## src/rtl/processor_control_pkg.sv

```systemverilog
// Shared types and constants for the four-phase core's control sequencer:
// sequencer states, trap cause codes and the default memory watchdog limit.
package processor_control_pkg;

    typedef enum logic [2:0] {
        ST_FETCH     = 3'd0,
        ST_DECODE    = 3'd1,
        ST_EXECUTE   = 3'd2,
        ST_MEM_WAIT  = 3'd3,
        ST_WRITEBACK = 3'd4,
        ST_HALTED    = 3'd5,
        ST_TRAPPED   = 3'd6
    } seq_state_t;

    localparam logic [1:0] TRAP_NONE        = 2'd0;
    localparam logic [1:0] TRAP_DECODE      = 2'd1;
    localparam logic [1:0] TRAP_MEM_TIMEOUT = 2'd2;

    localparam int unsigned DEFAULT_MEM_TIMEOUT = 255;

endpackage

```

## src/rtl/stall_watchdog.sv

```systemverilog
// Counts cycles spent waiting on the RAM; expired flags the last cycle the
// sequencer may still wait before it must trap.
module stall_watchdog
    import processor_control_pkg::*;
#(
    parameter int unsigned MEM_TIMEOUT = DEFAULT_MEM_TIMEOUT
) (
    input  logic clk,
    input  logic reset_n,
    input  logic clear,
    input  logic incr,
    output logic expired
);

    localparam logic [15:0] TERMINAL = 16'(MEM_TIMEOUT - 1);

    logic [15:0] count;

    // NOTE: sequential state is written with non-blocking assignments only,
    // so every flop samples the pre-edge value of every other flop.
    always_ff @(posedge clk or negedge reset_n) begin
        if (!reset_n) begin
            count <= '0;
        end else if (clear) begin
            count <= '0;
        end else if (incr) begin
            count <= count + 16'd1;
        end
    end

    assign expired = (count == TERMINAL);

endmodule

```

## src/rtl/stage_sequencer.sv

```systemverilog
// Four-phase stage-enable sequencer: one-hot fetch/decode/execute/writeback
// enables, RAM stall hold, trap handling, run-control and retire counter.
module stage_sequencer
    import processor_control_pkg::*;
#(
    parameter int unsigned MEM_TIMEOUT  = DEFAULT_MEM_TIMEOUT,
    parameter int unsigned RETIRE_WIDTH = 32
) (
    input  logic                    clk,
    input  logic                    reset_n,
    input  logic                    mem_access,
    input  logic                    mem_done,
    input  logic                    decoding_error,
    input  logic                    halt_request,
    input  logic                    resume,
    input  logic                    step,
    output logic                    fetch_en,
    output logic                    decode_en,
    output logic                    execute_en,
    output logic                    writeback_en,
    output logic                    rd_write_strobe,
    output logic                    pc_update_strobe,
    output logic                    halted,
    output logic                    trapped,
    output logic [1:0]              trap_cause,
    output logic [RETIRE_WIDTH-1:0] retired_count
);

    seq_state_t state, state_next;
    logic       step_pending, step_pending_next;
    logic [1:0] trap_cause_next;
    logic       wd_clear, wd_incr, wd_expired;

    stall_watchdog #(.MEM_TIMEOUT(MEM_TIMEOUT)) u_watchdog (
        .clk     (clk),
        .reset_n (reset_n),
        .clear   (wd_clear),
        .incr    (wd_incr),
        .expired (wd_expired)
    );

    always_ff @(posedge clk or negedge reset_n) begin
        if (!reset_n) begin
            state         <= ST_FETCH;
            step_pending  <= 1'b0;
            trap_cause    <= TRAP_NONE;
            retired_count <= '0;
        end else begin
            state        <= state_next;
            step_pending <= step_pending_next;
            trap_cause   <= trap_cause_next;
            if (state == ST_WRITEBACK) begin
                retired_count <= retired_count + RETIRE_WIDTH'(1);
            end
        end
    end

    // NOTE: every signal driven here gets a default before the case so that
    // no path leaves it unassigned and no latch is inferred.
    always_comb begin
        state_next        = state;
        step_pending_next = step_pending;
        trap_cause_next   = trap_cause;
        wd_clear          = 1'b0;
        wd_incr           = 1'b0;
        unique case (state)
            ST_FETCH:  state_next = ST_DECODE;
            ST_DECODE: state_next = ST_EXECUTE;
            ST_EXECUTE: begin
                if (decoding_error) begin
                    state_next      = ST_TRAPPED;
                    trap_cause_next = TRAP_DECODE;
                end else if (mem_access) begin
                    state_next = ST_MEM_WAIT;
                    wd_clear   = 1'b1;
                end else begin
                    state_next = ST_WRITEBACK;
                end
            end
            ST_MEM_WAIT: begin
                // A completion on the terminal cycle still wins over the timeout.
                if (mem_done) begin
                    state_next = ST_WRITEBACK;
                end else if (wd_expired) begin
                    state_next      = ST_TRAPPED;
                    trap_cause_next = TRAP_MEM_TIMEOUT;
                end else begin
                    wd_incr = 1'b1;
                end
            end
            ST_WRITEBACK: begin
                if (halt_request || step_pending) begin
                    state_next        = ST_HALTED;
                    step_pending_next = 1'b0;
                end else begin
                    state_next = ST_FETCH;
                end
            end
            ST_HALTED: begin
                if (resume) begin
                    state_next        = ST_FETCH;
                    step_pending_next = 1'b0;
                end else if (step) begin
                    state_next        = ST_FETCH;
                    step_pending_next = 1'b1;
                end
            end
            ST_TRAPPED: state_next = ST_TRAPPED;
            default:    state_next = ST_FETCH;
        endcase
    end

    // The reset state is FETCH, but no stage may be enabled while reset is held.
    assign fetch_en         = reset_n && (state == ST_FETCH);
    assign decode_en        = (state == ST_DECODE);
    assign execute_en       = (state == ST_EXECUTE);
    assign writeback_en     = (state == ST_WRITEBACK);
    assign rd_write_strobe  = (state == ST_WRITEBACK);
    assign pc_update_strobe = (state == ST_WRITEBACK);
    assign halted           = (state == ST_HALTED);
    assign trapped          = (state == ST_TRAPPED);

endmodule

```

## config.mk

```make
export PLATFORM = ihp-sg13g2
export DESIGN_NAME = stage_sequencer
export DESIGN_NICKNAME = d
export VERILOG_FILES = /design/src/rtl/processor_control_pkg.sv /design/src/rtl/stall_watchdog.sv /design/src/rtl/stage_sequencer.sv
export SDC_FILE = /design/constraint.sdc
export NUM_CORES = 1
export LEC_CHECK = 0
export BUFFER_PORTS_ARGS = -buffer_cell sg13g2_buf_1
export CAP_MARGIN = 20
export CORE_MARGIN = 17
export CORE_UTILIZATION = 56
export DETAILED_ROUTE_END_ITERATION = 8
export MAX_ROUTING_LAYER = Metal4
export PLACE_DENSITY = 0.82
export SYNTH_ARGS = -nofsm -noshare
export SYNTH_HDL_FRONTEND = slang
export SYNTH_SLANG_ARGS = --single-unit
```

## constraint.sdc

```tcl
create_clock -name clk -period 1.55 [get_ports clk]
set_input_delay 0.0775 -clock clk [delete_from_list [all_inputs] [get_ports clk]]
set_output_delay 0.0775 -clock clk [all_outputs]
set_load 0.01 [all_outputs]
```

* Word-level counts from Yosys, hierarchy flattened
Cells that the tools add are included.
Widths: inputs -> output; s select.
** Cells by class
- Equal/unequal tests :: 13
- Reductions and logical operators :: 9
- Multiplexer cells :: 24
- $add $sub $neg :: 2
** Operators by type and width (number)
- $add 32x1->32 const B :: 1
- $mux 16 :: 2
- $mux 3 :: 7
- $pmux 3 s7 :: 1
- $add 16x1->16 const B :: 1
- $eq 16x8->1 const B :: 1
- $eq 3x3->1 const B :: 3
- $mux 1 :: 9
- $eq 3x2->1 const B :: 2
- $mux 2 :: 3
- $reduce_bool 2->1 :: 3
- $ne 2x1->1 const B :: 2
- $ne 2x2->1 const B :: 2
- $pmux 2 s2 :: 1
- $reduce_and 4->1 :: 1
- $eq 3x1->1 const B :: 1
- $logic_not 3->1 :: 1
- $ne 3x2->1 const B :: 1
- $ne 3x3->1 const B :: 1
- $reduce_and 3->1 :: 1
- $pmux 1 s2 :: 1
- $reduce_and 2->1 :: 1
- $logic_and 1x1->1 :: 1
- $logic_or 1x1->1 :: 1
** Word-level totals
- Flip-flop bits (word level) :: 54
- Output and inout port bits :: 42
- Logic and storage cells :: 53

* Longest topological paths before layout
- Depth in word-level cells :: 6
- Depth in mapped cells :: 7
- Mapped depth without buffers :: 5

* Cells and area by module
A second synthesis with hierarchy kept.
** Second synthesis, totals
- Cells, all modules :: 273
- Area total of the unflattened synthesis :: 4965.9 um2
** Modules (own cells, without submodules)
- stage_sequencer :: cells each 176, area an instance 3342.0 um2, sequential area each 1861.6 um2, times used 1
- stall_watchdog :: cells each 97, area an instance 1623.9 um2, sequential area each 783.8 um2, times used 1

* Worst setup path after synthesis
No wires, ideal clock.
- Path kind :: register to register
- Start point :: register state[1]
- End point :: register retired_count[31]
- Arrival time :: 1120 ps
- Cell stages (with the launch flop) :: 7
- Path buffers :: 1
- Clock period less this slack :: 1243 ps
- Data required time :: 1427 ps
- Setup slack :: 307 ps
- Cells stage by stage :: dfrbpq_1 buf_8 nand2b_2 nor4_2 and4_1 nand4_1 xnor2_1
** Between the ends
- Longest elaborated chain between the ends :: 1
** Ends and longest elaborated chain
- start: declaration :: line stage_sequencer.sv:29 : seq_state_t state, state_next;
- start signal: assignment :: line stage_sequencer.sv:49 : state <= state_next;
- $eq 3x3->1 :: line stage_sequencer.sv:52 : if (state == ST_WRITEBACK) begin
- end signal: assignment :: line stage_sequencer.sv:53 : retired_count <= retired_count + RETIRE_WIDTH'(1);
- end: declaration :: line stage_sequencer.sv:26 : output logic [RETIRE_WIDTH-1:0] retired_count
No other way between the ends.
A chain may end at the register's enable or synchronous reset.

* Worst setup path in the final report
- Start point :: register state[2]
- End point :: register retired_count[25]
Same word-level chain as after synthesis.

==> out/qor.txt <==
====================================================================================================
Overall die area ......................................................................    15800 um2
Die Wd ................................................................................       126 um
Final Cycle Share .....................................................................        88.6%
Transition time at the pin with the least slew margin .................................     0.389 ns
Worst max-slew margin expressed relative to the limit .................................        84.5%
Switching power summed over all nets ..................................................     0.661 mW
Total nets after synthesis ............................................................          255
Critical Path AT ......................................................................      1.48 ns
DRC violation count after routing .....................................................            0
Synthesis-to-finish area growth .......................................................        10.9%
Overall fraction of global-route tracks in use ........................................        9.20%
Source of the worst register-to-register timing path ..................................     state[2]
H-Tree Level Count ....................................................................            3
Number of top-level pins ..............................................................           50
Final non-filler cell area ............................................................     5230 um2
Source of the worst hold timing path ..................................................         step
Routed Wire Length ....................................................................      7280 um
Category of cells accounting for the largest share of critical-path delay ............. simple AND/OR/NAND/NOR gates
Final worst hold slack ................................................................    0.0537 ns
Avg WL per Cell .......................................................................      23.2 um
Type of the tightest min-delay check .................................................. input port to flop
Setup Viol. Count Final ...............................................................            0
Fraction of final layout cells with drive strength greater than 1 .....................        3.82%
Post-cts sizing count .................................................................            0
Pre-Repair DR Iteration Count .........................................................            4
Total number of tap cells .............................................................            0
Antenna violations before repair ......................................................            0
Final Power ...........................................................................      3.17 mW
Number of antenna cells inserted ......................................................            0
Worst-case clock buffer depth .........................................................            2
Number of max-slew violations in the final report .....................................            0
NumNets Final .........................................................................          322
1st-iter DRT viols ....................................................................           87
Clock tree from TritonCTS .............................................................         done
Clock skew ............................................................................   0.00638 ns
DP Cell Count .........................................................................          303
Cell with the largest stage delay on the worst path ...................................       nor4_2
Final critical delay including setup and external delays ..............................      1.37 ns
Proportion of power drawn by flip-flops and latches ...................................        68.4%
Maximum number of pins on one net before global-route repair ..........................            9
Part of the total power dissipated in the clock network ...............................        15.8%
Overall via count from detail_route ...................................................         1916
Share of the synthesized area in compound gates (AO/OA/AOI/OAI) .......................        2.35%
Aggregate negative setup slack ........................................................         0 ns
Metal3 wire length ....................................................................      3040 um
Max incr delay on CP ..................................................................      0.31 ns
Yosys warns ...........................................................................            1
Synth area leaders .................................................................... dfrbpq_1 (56%), xnor2_1 (8.9%), xor2_1 (4.9%), nor2_1 (3.7%), nand2_1 (3.2%)
Crit path from ........................................................................     state[2]
Critical path peak fanout .............................................................            8
Number of core rows ...................................................................           23
Placement-stage cell area .............................................................     5090 um2
Xor-xnor portion of the synthesized cell area .........................................        13.9%
Setup repair after global routing missed its margin ...................................        false
Final Hold Violating Endpoints ........................................................            0
Clock-pin slew reported for the worst setup and hold paths after clock tree synthesis .      0.05 ns
Fill cell count .......................................................................          382
Buffering stage count on the worst path with inverters included .......................            0
Worst setup EP type ...................................................................         flop
Run status ............................................................................ finished, final reports clean
Clock sink total ......................................................................           54
Power density over cell area ..........................................................   606 nW/um2
Mean instance size in the synthesized netlist .........................................     19.1 um2
Netlist area before placement .........................................................     4710 um2
Combinational Power Share .............................................................        15.7%
Post-placement setup slack ............................................................     0.188 ns
Area share of and/or/nand/nor cells after synthesis ...................................        24.2%
Setup bufs post-CTS ...................................................................            0
Library cell occupying the most area in the post-synthesis netlist ....................     dfrbpq_1
Total routed wire length on the Metal2 layer ..........................................      4050 um
Leakage power total ...................................................................       193 nW
Vias per cell .........................................................................         6.10
Clock tree root buffer cell ...........................................................        buf_4
DP HPWL ...............................................................................      5670 um
Minimum setup slack in the final design ...............................................     0.176 ns
Post-synthesis sequential area ratio ..................................................        56.1%
Synthesized instance count ............................................................          247
Highest attainable clock frequency ....................................................    0.728 GHz
Startpoint-to-endpoint class of the critical path ..................................... flop to flop
DRT antenna net count .................................................................            0
Overflow after GRT ....................................................................            0
Weighted congestion at the end of routability-driven global placement .................        0.577
Finished Layout Cells .................................................................          314
DIE HEIGHT ............................................................................       126 um
Post-synthesis sequential element count ...............................................           54
Worst skew pair latency ...............................................................      0.23 ns
Multiplexer area fraction after synthesis .............................................       0.770%
Routed length on Metal4 ...............................................................       186 um
Number of input and output port buffers inserted ......................................           49
P_int .................................................................................      2.51 mW
Critical Path, Cell by Cell ........................................................... nand2b_2 > nor4_2 > nand4_1 > nor3_2 > xor2_1
Max-fanout violation count ............................................................            0
Critical Path RT ......................................................................      1.65 ns
Dominant combinational cell family by area after synthesis ............................ simple AND/OR/NAND/NOR gates
Vias in the first global route ........................................................         1939
Largest voltage drop on the vdd net ...................................................      6.82 mV
Global-route wire length before repair ................................................     11900 um
Number of maximum-capacitance violations ..............................................            0
Launching element type of the critical path ...........................................         flop
Core Footprint ........................................................................     7930 um2
Proportion of netlist area held by the largest area contributor .......................        56.1%
Post-synthesis cell type count ........................................................           29
Starting Density ......................................................................        59.5%
Fraction of power spent switching nets ................................................        20.9%
Num CTS Buffers .......................................................................            9
Post-Route Utilization ................................................................        65.9%
Number of hold-repair buffers added at the cts stage ..................................            0
====================================================================================================
[worst min-delay path, cell delays in order]
cell and delay (ns):
buf_1 0.07, a21oi_1 0.08, a21oi_1 0.03
[sequential cells by signal, indices dropped and copies added (netlist names)]
| register | cells |
|---|---|
| step_pending | 1 |
| state | 3 |
| trap_cause | 2 |
| u_watchdog.count | 16 |
| retired_count | 32 |
[synthesized netlist by cell type, drive strengths merged]
master and n:
a21o 1, nor2 24, nand3 13, mux2 2, nor4 8, and2 6, and3 5, dfrbpq 54
nand4 11, a22oi 1, o21ai 3, nand2 21, xor2 16, nor3 6, a221oi 1, or3 1
nand3b 1, and4 8, inv 5, nor2b 7, or2 3, a21oi 5, buf 9, xnor2 29
nand2b 7
[cells in the final DEF, fill, tap and decap left out, drive strengths merged]
master,synthesis,final
buf,9,74
dfrbpq,54,54
xnor2,29,29
nor2,24,24
nand2,21,21
xor2,16,16
nand3,13,13
nand4,11,11
and4,8,8
nor4,8,8
nor2b,7,7
inv,5,7
nand2b,7,7
and2,6,6
nor3,6,6
and3,5,5
a21oi,5,5
o21ai,3,3
or2,3,3
mux2,2,2
a221oi,1,1
or3,1,1
a21o,1,1
a22oi,1,1
nand3b,1,1
[routing by layer]
metal | GRT usage [%] | part of all wire, % | vias up
Metal1 | - | - | 1017
Metal2 | 17.7 | 56 | 865
Metal3 | 9.61 | 42 | 34
Metal4 | 0.211 | 2.6 | 0
Metal5 | - | 0 | -
[power groups by stage]
stage / sequential [mW] / clock, mW / combinational (mW)
after floorplan: 2.18 / 0 / 0.354
after global placement: 2.19 / 0 / 0.479
after detailed placement: 2.20 / 0 / 0.498
after CTS: 2.17 / 0.517 / 0.500
after global routing: 2.18 / 0.565 / 0.547
final: 2.17 / 0.502 / 0.498
[logic make-up after synthesis]
group / Yosys count
AND/OR/NAND/NOR: 121
flip-flops: 54
XOR/XNOR: 45
buffers and inverters: 14
AO/OA/AOI/OAI: 11
multiplexers: 2
[worst paths after layout]
path / to / depth (start not counted) / slack (ns)
setup / recovery: retired_count[25] / 5 / 0.18
hold / removal: step_pending / 3 / 0.05
setup reg to reg: retired_count[25] / 5 / 0.18
hold reg to reg: retired_count[30] / 1 / 0.29
max in group asynchronous: retired_count[12] / 3 / 1.00
min in group asynchronous: u_watchdog.count[9] / 1 / 0.10
[area by class of cell]
cell class                      count  area, um2  area share, %
Sequential cell                    54       2650           50.6
Multi-Input combinational cell    179       1940           37.2
Timing Repair Buffer               65        472           9.02
Clock buffer                        9        131           2.50
Inverter                            5       27.2          0.520
Clock inverter                      2       10.9          0.208
Power figures use the tool's default switching activity.
